**src/rtl/deserializer.sv**
```systemverilog
// Word-to-frame deserializer: gathers MAX_COUNT serial words into one parallel
// frame and holds it under a valid/ready handshake until the consumer takes it.
module deserializer #(
  parameter int DATA_WIDTH = 32,
  parameter int MAX_COUNT  = 20,
  localparam int CW        = $clog2(MAX_COUNT + 1)
) (
  input  logic                                 clk,
  input  logic                                 rst,
  input  logic                                 i_valid,
  input  logic [DATA_WIDTH-1:0]                serial_in,
  output logic                                 o_ready,
  input  logic                                 i_flush,
  output logic                                 o_valid,
  input  logic                                 i_ready,
  output logic [MAX_COUNT-1:0][DATA_WIDTH-1:0] parallel_out,
  output logic [CW-1:0]                        o_count,
  output logic                                 o_overflow
);

  typedef enum logic {FILL = 1'b0, FULL = 1'b1} state_t;

  localparam logic [CW-1:0] LAST_IDX = CW'(MAX_COUNT - 1);
  localparam logic [CW-1:0] FULL_CNT = CW'(MAX_COUNT);

  state_t          state, next_state;
  logic [CW-1:0]   count, next_count;
  logic            accept;
  logic            wr_en;
  logic [CW-1:0]   wr_idx;

  assign o_valid = (state == FULL);
  assign o_count = count;

  always_comb begin
    next_state = state;
    next_count = count;
    wr_en      = 1'b0;
    wr_idx     = '0;
    o_ready    = 1'b0;
    if (!rst) o_ready = (state == FILL) ? 1'b1 : i_ready;
    accept = i_valid && o_ready;
    case (state)
      FILL: begin
        // A flush wins over a word presented in the same cycle.
        if (i_flush) begin
          next_count = '0;
        end else if (accept) begin
          wr_en  = 1'b1;
          wr_idx = count;
          if (count == LAST_IDX) begin
            next_state = FULL;
            next_count = FULL_CNT;
          end else begin
            next_count = count + 1'b1;
          end
        end
      end
      FULL: begin
        if (i_ready) begin
          if (accept) begin
            // Consume and start the next frame in one edge; a one-word frame
            // is already complete, so it stays in FULL.
            wr_en      = 1'b1;
            wr_idx     = '0;
            next_count = CW'(1);
            next_state = (MAX_COUNT == 1) ? FULL : FILL;
          end else begin
            next_count = '0;
            next_state = FILL;
          end
        end
      end
      default: begin
        next_state = FILL;
        next_count = '0;
      end
    endcase
  end

  always_ff @(posedge clk) begin
    if (rst) begin
      state        <= FILL;
      count        <= '0;
      parallel_out <= '0;
      o_overflow   <= 1'b0;
    end else begin
      state      <= next_state;
      count      <= next_count;
      o_overflow <= i_valid && !o_ready;
      for (int i = 0; i < MAX_COUNT; i++) begin
        if (wr_en && (wr_idx == CW'(i))) parallel_out[i] <= serial_in;
      end
    end
  end

endmodule

```
**config.mk**
```make
export PLATFORM = ihp-sg13g2
export DESIGN_NAME = deserializer
export DESIGN_NICKNAME = d
export VERILOG_FILES = /design/src/rtl/deserializer.sv
export SDC_FILE = /design/constraint.sdc
export NUM_CORES = 1
export LEC_CHECK = 0
export BUFFER_PORTS_ARGS = -buffer_cell sg13g2_buf_2
export CORE_AREA = 18 18 418 421
export DETAILED_ROUTE_END_ITERATION = 10
export DIE_AREA = 0 0 436 439
export GPL_TIMING_DRIVEN = 1
export PLACE_DENSITY = 0.52
export SYNTH_ARGS = -nofsm -noshare
export SYNTH_HDL_FRONTEND = slang
export SYNTH_SLANG_ARGS = --single-unit
```
**constraint.sdc**
```tcl
create_clock -name clk -period 1.4 [get_ports clk]
set_input_delay 0.14 -clock clk [delete_from_list [all_inputs] [get_ports clk]]
set_output_delay 0.14 -clock clk [all_outputs]
set_load 0.02 [all_outputs]
```
==> results of run 1 <==
routing by layer:
layer,track usage,vias to the layer above
Metal1,-,11429
Metal2,0.221,9913
Metal3,0.187,155
Metal4,0.000242,2
Metal5,0,-
kinds of logic (layout without fill, tap and decap cells):
logic type	count (synthesis)	in the layout
other cells	1	648
mux	512	512
simple gates	732	732
flops	647	647
compound gates	270	270
buf+inv	314	1298
per-stage QoR:
stage / worst slack (ps) / area, um2
after floorplan: 84.1 / 58700
after global placement: -181 / 66500
after detailed placement: -181 / 66500
after CTS: 8.31 / 72200
after global routing: -46.5 / 72300
final: 69.9 / 72300
worst max-delay path, cell delays in order (launching register included):
cell and delay, ps:
dfrbpq_1 190, or2_1 200, nor3_1 190, nand3_1 200, buf_4 160, buf_1 120, mux2_1 140
how the worst max path moves through the flow:
stage | from | endpoint | slack, ps
6_report | o_valid$_SDFF_PP0_ | parallel_out[63]$_SDFFE_PP0P_ | 70
2_1_floorplan | o_valid$_SDFF_PP0_ | parallel_out[385]$_SDFFE_PP0P_ | 80
3_3_place_gp | i_flush | parallel_out[355]$_SDFFE_PP0P_ | -180
3_5_place_dp | i_flush | parallel_out[164]$_SDFFE_PP0P_ | -180
4_1_cts | o_count[3]$_SDFFE_PP0P_ | parallel_out[634]$_SDFFE_PP0P_ | 8
5_1_grt | o_valid$_SDFF_PP0_ | parallel_out[63]$_SDFFE_PP0P_ | -50
layout by cell type, fill, tap and decap left out, drive strengths merged:
cell / instances
tiehi: 647
dlygate4sd3: 32
and2: 1
nand3b: 1
buf: 1263
a221oi: 1
dfrbpq: 647
antennanp: 1
nor4: 4
nand2: 8
nor2b: 550
mux2: 512
a22oi: 1
nor2: 10
or2: 10
a21oi: 134
nand4: 6
inv: 3
and4: 1
o21ai: 134
nand3: 132
nand2b: 7
nor3: 2
flip-flops by register name (all words and copies together), names as in the netlist:
signal / count
o_count: 5
parallel_out: 640
o_overflow: 1
o_valid: 1
cell type report:
| type | instances | share of cell area |
|---|---|---|
| tie | 647 | 0.0650 |
| timing repair buffer | 1182 | 0.170 |
| antenna | 1 | 0.0000753 |
| multi-input combinational | 1514 | 0.255 |
| sequential | 647 | 0.439 |
| inverter | 2 | 0.000151 |
| clock buffer | 113 | 0.0709 |
| clock inverter | 1 | 0.0000753 |
what timing repair did:
| item | 4_1_cts | 5_1_grt |
|---|---|---|
| setup endpoints to repair | 215 | 124 |
| pin swaps | 3 | 1 |
| gates resized for setup | 1 | 7 |
| hold endpoints to repair | 121 | 0 |
| setup buffers | 4 | 0 |
| hold buffers | 32 | 0 |
where the power goes:
| group | switching, uW | internal (uW) | total (uW) |
|---|---|---|---|
| registers | 17.6 | 25100 | 25100 |
| clock network | 5990 | 11700 | 17700 |
| logic | 902 | 437 | 1340 |
==> metrics.csv, run 1 <==
metric,value,unit
status,"complete, but fails checks",
violations,fanout limit,
initial_utilization,0.337,
drt_iter0_markers,924,
drv_fanout,1,
placed_cells,3956,
synth_commonest_cells,"647 x dfrbpq_1, 549 x nor2b_1, 512 x mux2_1, 190 x buf_1",
first_pass_iters,4,
finalSetupViolCount,0,
max-vdd-ir-drop,12000,uV
hold_class,input pin to register,
highest_layer,Metal5,
ys_ff_latch,647,
tritoncts,built,
worstSetupEndpointType,register,
gp_congestion,0.587,
ctsLongestPathBuffers,3,
viasPerCell,5.23,
seqCellArea,0.0317,mm2
synth_comb_area_leader,multiplexers,
crit_required,1620,ps
metal2_length,74300,um
grt_pass1_vias,23422,
syn_area,0.0540,mm2
hold_path_end,o_count[2]$_SDFFE_PP0P_,
leakage,5.99,uW
vias,21499,
synth.distinct_cells,28,
synth_compound_area_frac,0.0455,
dr_wl_metal4,1120,um
max_freq,752,MHz
drt_wl_total,154000,um
final.setup_skew,14.6,ps
slew_viol_final,0,
rows,106,
wire_per_inst,37.5,um
grt_max_degree,17,
area_delta_synth_final,33.9,%
start_kind,register,
syn-instance-count,2476,
synth_most_common_cell,dfrbpq_1,
grt_first_pass_wirelength,211000,um
path_clk_slew,30,ps
drive_above_1_share,0.259,
period_share,0.950,
fin_util,0.452,
synth_simple_gate_area_frac,0.123,
nets,4129,
chipHeight,439,um
cap_violations,0,
numCtsBuffers,98,
power,44100,uW
n_tap_cell,0,
synth_top_area_share,0.587,
yosysSeqAreaShare,0.587,
dr_wl_metal3,78400,um
boundaryPins,685,
reg2reg_setup_slack,70,ps
fill_cells,9344,
postSynthAreaPerCell,21.8,um2
hold_slack,96.3,ps
reg2reg_from,o_valid$_SDFF_PP0_,
core-area,0.160,mm2
p_per_area,611,mW/mm2
drc,0,
overflow,0,
dieWidth,436,um
worstHoldStart,i_flush,
die-area,0.191,mm2
ant_nets,0,
holdPathStages,4,
finalCriticalPeriod,1330,ps
path_max_fanout,5,
cts.sinks,647,
stdcell_count,4107,
numPortBuffers,684,
tightest_slew,295,ps
maxSlewHeadroom,0.882,
htreeDepth,4,
synthTopCellsByArea,"dfrbpq_1 59%, mux2_1 17%, nor2b_1 9.2%",
yosysWarnings,1,
multi_input_area,0.0184,mm2
synth.largest_area_cell,dfrbpq_1,
regToRegEndpoint,parallel_out[63]$_SDFFE_PP0P_,
dp_hpwl,124000,um
synthXorXnorAreaFrac,0,
worstRegToRegCells,6,
criticalPathCategory,register to register,
cp_data_arrival_time,1550,ps
clock-root-buffer,buf_16,
clk_latency,350,ps
synthMuxAreaShare,0.172,
hold_viol,0,
grtUsageTotal,0.101,
synth_flop_cell,dfrbpq_1,
antenna_found_initial,0,
setup_tns,0,ps
No activity file was read; power rests on OpenSTA's default activity.
==> run 2, diff against run 1 <==
Settings changed: CORE_AREA 18 18 418 421 to 18 18 333 336, DIE_AREA 0 0 436 439 to 0 0 351 354, PLACE_DENSITY 0.52 to 0.8.
==> metrics.csv, run 2 (synthesized netlist as in run 1, its figures left out) <==
metric,value,unit
path_max_fanout,8,
wire_per_inst,35.2,um
largest_reg_flops,640,
period_share,1.02,
rsz0062_at_grt,false,
area_delta_synth_final,32.1,%
cp_top_family,buffers and inverters,
n_tap_cell,0,
setup_ws,-32.4,ps
tritoncts,built,
crit_required,1620,ps
worstSetupEndpointType,register,
largest-register,parallel_out,
cap_violations,0,
criticalPathCategory,register to register,
rows,83,
worstRegToRegCells,8,
drive_above_1_share,0.246,
status,"complete, but fails checks",
hold_class,input pin to register,
maxSlewHeadroom,0.839,
fin_util,0.723,
final_common_cell,buf_2,
place_worst_setup_slack,-113,ps
grt_max_degree,17,
finalSetupViolCount,1,
grt_first_pass_wirelength,202000,um
ctsLongestPathBuffers,3,
drv_fanout,1,
leakage,2.30,uW
crit_top_cell,buf_4,
htreeDepth,4,
initial_utilization,0.547,
clock-root-buffer,buf_16,
crit_chain,nor2_2 -> buf_2 -> nand4_1 -> buf_4 -> buf_4 -> buf_1 -> o21ai_1 -> a21oi_1,
max_freq,698,MHz
overflow,0,
reg2reg_from,o_valid$_SDFF_PP0_,
boundaryPins,685,
setup_tns,-32.4,ps
numCtsBuffers,98,
final.setup_skew,16.3,ps
violations,"fanout limit, setup timing",
drt_wl_total,144000,um
hold_slack,72.2,ps
finalCriticalPeriod,1430,ps
dieWidth,351,um
crit_slowest_cell,dfrbpq_1,
p_per_area,614,mW/mm2
fin_area,0.0713,mm2
nets,4105,
numPortBuffers,684,
first_pass_iters,4,
max-vdd-ir-drop,14600,uV
crit_cells,8,
final_cell_mix,"782 x buf_2, 647 x tiehi, 646 x dfrbpq_1",
gp_congestion,0.642,
cpPeakStageDelay,210,ps
slew_viol_final,0,
drc,0,
viasPerCell,5.50,
tightest_slew,404,ps
chipHeight,354,um
grtUsageTotal,0.146,
cp_data_arrival_time,1650,ps
cts.sinks,647,
holdPathStages,4,
critPathLaunch,o_valid$_SDFF_PP0_,
die-area,0.124,mm2
num_antenna_cells,0,
grt_pass1_vias,23658,
placed_area,0.0656,mm2
path_clk_slew,30,ps
ant_nets,0,
vias,22462,
drt_iter0_markers,1313,
core-area,0.0986,mm2
worstHoldStart,i_flush,
antenna_found_initial,0,
timing.critical_path.buf_inv,4,
dp_hpwl,113000,um
hold_viol,0,
start_kind,register,
clk_latency,350,ps
run 2: repair_timing:
| item | in CTS | in global routing |
|---|---|---|
| pin swaps | 0 | 5 |
| hold buffers | 31 | 1 |
| setup buffers | 1 | 3 |
| endpoints found under the hold margin | 85 | 4 |
| endpoints found under the setup margin | 8 | 104 |
| resized for setup | 1 | 6 |
run 2: final timing paths:
kind | endpoint | slack, ps
hold reg to reg | parallel_out[589]$_SDFFE_PP0P_ | 310
hold / removal | o_count[2]$_SDFFE_PP0P_ | 70
setup / recovery | parallel_out[571]$_SDFFE_PP0P_ | -30
setup reg to reg | parallel_out[571]$_SDFFE_PP0P_ | -30
run 2: report_power, final:
part | switching [uW] | internal [uW]
sequential | 13.9 | 25100
combinational | 880 | 384
clock | 5700 | 11700
run 2: area by class of cell:
class	count	area (um2)
Multi-Input combinational cell	1514	18400
Clock inverter	1	5.44
Timing Repair Buffer	1158	11300
Inverter	2	10.9
Fill cell	4035	27300
Sequential cell	647	31700
Tie cell	647	4700
Clock buffer	113	5130
run 2: tightest hold or removal path, cell delays in order:
cell	delay, ps
buf_2	70
nand2b_1	60
nand3b_1	60
nor2_1	40
run 2: layer usage:
metal   wire length [um]  global-route usage  vias to the layer above  part of all wire
Metal2             63300               0.299                    10366              0.44
Metal5              1400             0.00413                        -            0.0097
Metal3             75400               0.277                      656              0.52
Metal4              3680             0.00244                       47             0.026
Metal1                 -                   -                    11393                 -
run 2: through the flow:
step | power, uW | instances
after floorplan | 26000 | 3122
after global placement | 26500 | 3929
after detailed placement | 26500 | 3932
after CTS | 43700 | 4078
after global routing | 44600 | 4082
final | 43800 | 4082
==> run 3, diff against run 2 <==
Settings changed: TNS_END_PERCENT set to 10.
Clock period 1.4 ns to 1.7 ns, I/O delays scaled along.
==> metrics.csv, run 3 (synthesized netlist as in run 1, its figures left out) <==
metric,value,unit
start_kind,input pin,
violations,fanout limit,
area_delta_synth_final,29.1,%
tightest_slew,521,ps
drt_wl_total,141000,um
finalSetupViolCount,0,
numCtsBuffers,98,
drive_above_1_share,0.230,
status,"complete, but fails checks",
setup_ws,37.2,ps
gp_congestion,0.649,
largest_reg_flops,640,
cap_violations,0,
worstRegToRegCells,5,
grt_first_pass_wirelength,198000,um
ant_nets,0,
leakage,2.35,uW
worstSetupEndpointType,register,
criticalPathCategory,input pin to register,
setup_tns,0,ps
vias,21923,
maxSlewHeadroom,0.792,
n_tap_cell,0,
power,36000,uW
overflow,0,
fill_cells,4221,
largest-register,parallel_out,
max-vdd-ir-drop,7430,uV
drt_iter0_markers,1300,
dieWidth,351,um
grt_max_degree,17,
hold_class,input pin to register,
rows,83,
clk_latency,350,ps
path_max_fanout,8,
fin_util,0.707,
hold_viol,0,
hold_slack,55.1,ps
die-area,0.124,mm2
final_cell_mix,"762 x buf_2, 647 x dfrbpq_1, 647 x tiehi",
htreeDepth,4,
chipHeight,354,um
holdPathStages,3,
dp_hpwl,112000,um
antenna_found_initial,0,
p_per_area,516,mW/mm2
multi_input_area,0.0184,mm2
final.setup_skew,17.6,ps
initial_utilization,0.547,
core-area,0.0986,mm2
grt_pass1_vias,23071,
ctsLongestPathBuffers,3,
cp_data_arrival_time,1850,ps
grtUsageTotal,0.142,
place_worst_setup_slack,89.5,ps
rsz0062_at_grt,false,
first_pass_iters,4,
wire_per_inst,35.2,um
boundaryPins,685,
finalCriticalPeriod,1660,ps
numPortBuffers,684,
tritoncts,built,
period_share,0.978,
nets,4032,
final_common_cell,buf_2,
viasPerCell,5.47,
max_freq,601,MHz
post-cts-setup-buffers,0,
crit_required,1890,ps
drv_fanout,1,
seqCellArea,0.0317,mm2
cts.sinks,647,
clock-root-buffer,buf_16,
num_antenna_cells,0,
path_clk_slew,20,ps
slew_viol_final,0,
drc,0,
-- run 3: worst max-delay path, cell delays in order --
cell           delay (ps)
dlygate4sd3_1         390
buf_2                 130
nand2b_1              130
buf_1                 150
nor4_1                150
buf_2                 180
buf_2                 150
buf_1                 180
nand3_1               110
a21oi_1               100
-- run 3: stage by stage --
step | cell area [um2] | std cells
2_1_floorplan | 58700 | 3122
3_3_place_gp | 64500 | 3894
3_5_place_dp | 64500 | 3894
4_1_cts | 69700 | 4009
5_1_grt | 69700 | 4009
6_report | 69700 | 4009
-- run 3: path summary, 6_finish.rpt --
kind	startpoint	to	slack, ps
setup reg to reg	o_valid$_SDFF_PP0_	parallel_out[468]$_SDFFE_PP0P_	110
hold reg to reg	parallel_out[538]$_SDFFE_PP0P_	parallel_out[538]$_SDFFE_PP0P_	310
setup / recovery	rst	parallel_out[527]$_SDFFE_PP0P_	40
hold / removal	serial_in[25]	parallel_out[633]$_SDFFE_PP0P_	60
-- run 3: what timing repair did --
item | in CTS | in global routing
setup endpoints to repair | 0 | 18
hold buffers | 1 | 0
endpoints found under the hold margin | 3 | 0
resized for setup | 0 | 8
-- run 3: where the power goes --
| group | switching (uW) | internal [uW] |
|---|---|---|
| Clock | 4700 | 9640 |
| Sequential | 12.2 | 20700 |
| Combinational | 703 | 233 |
-- run 3: area by class of cell --
type / instances / area share
clock buffer: 113 / 0.0735
multi-input combinational: 1514 / 0.264
tie: 647 / 0.0674
inverter: 2 / 0.000156
timing repair buffer: 1085 / 0.140
clock inverter: 1 / 0.0000781
sequential: 647 / 0.455
-- run 3: layer usage --
metal	wire, um	up-vias	share of wire	track usage
Metal3	75000	525	0.53	0.273
Metal5	865	-	0.0061	0.00275
Metal4	3000	35	0.021	0.00227
Metal2	62200	10145	0.44	0.289
Metal1	-	11218	-	-
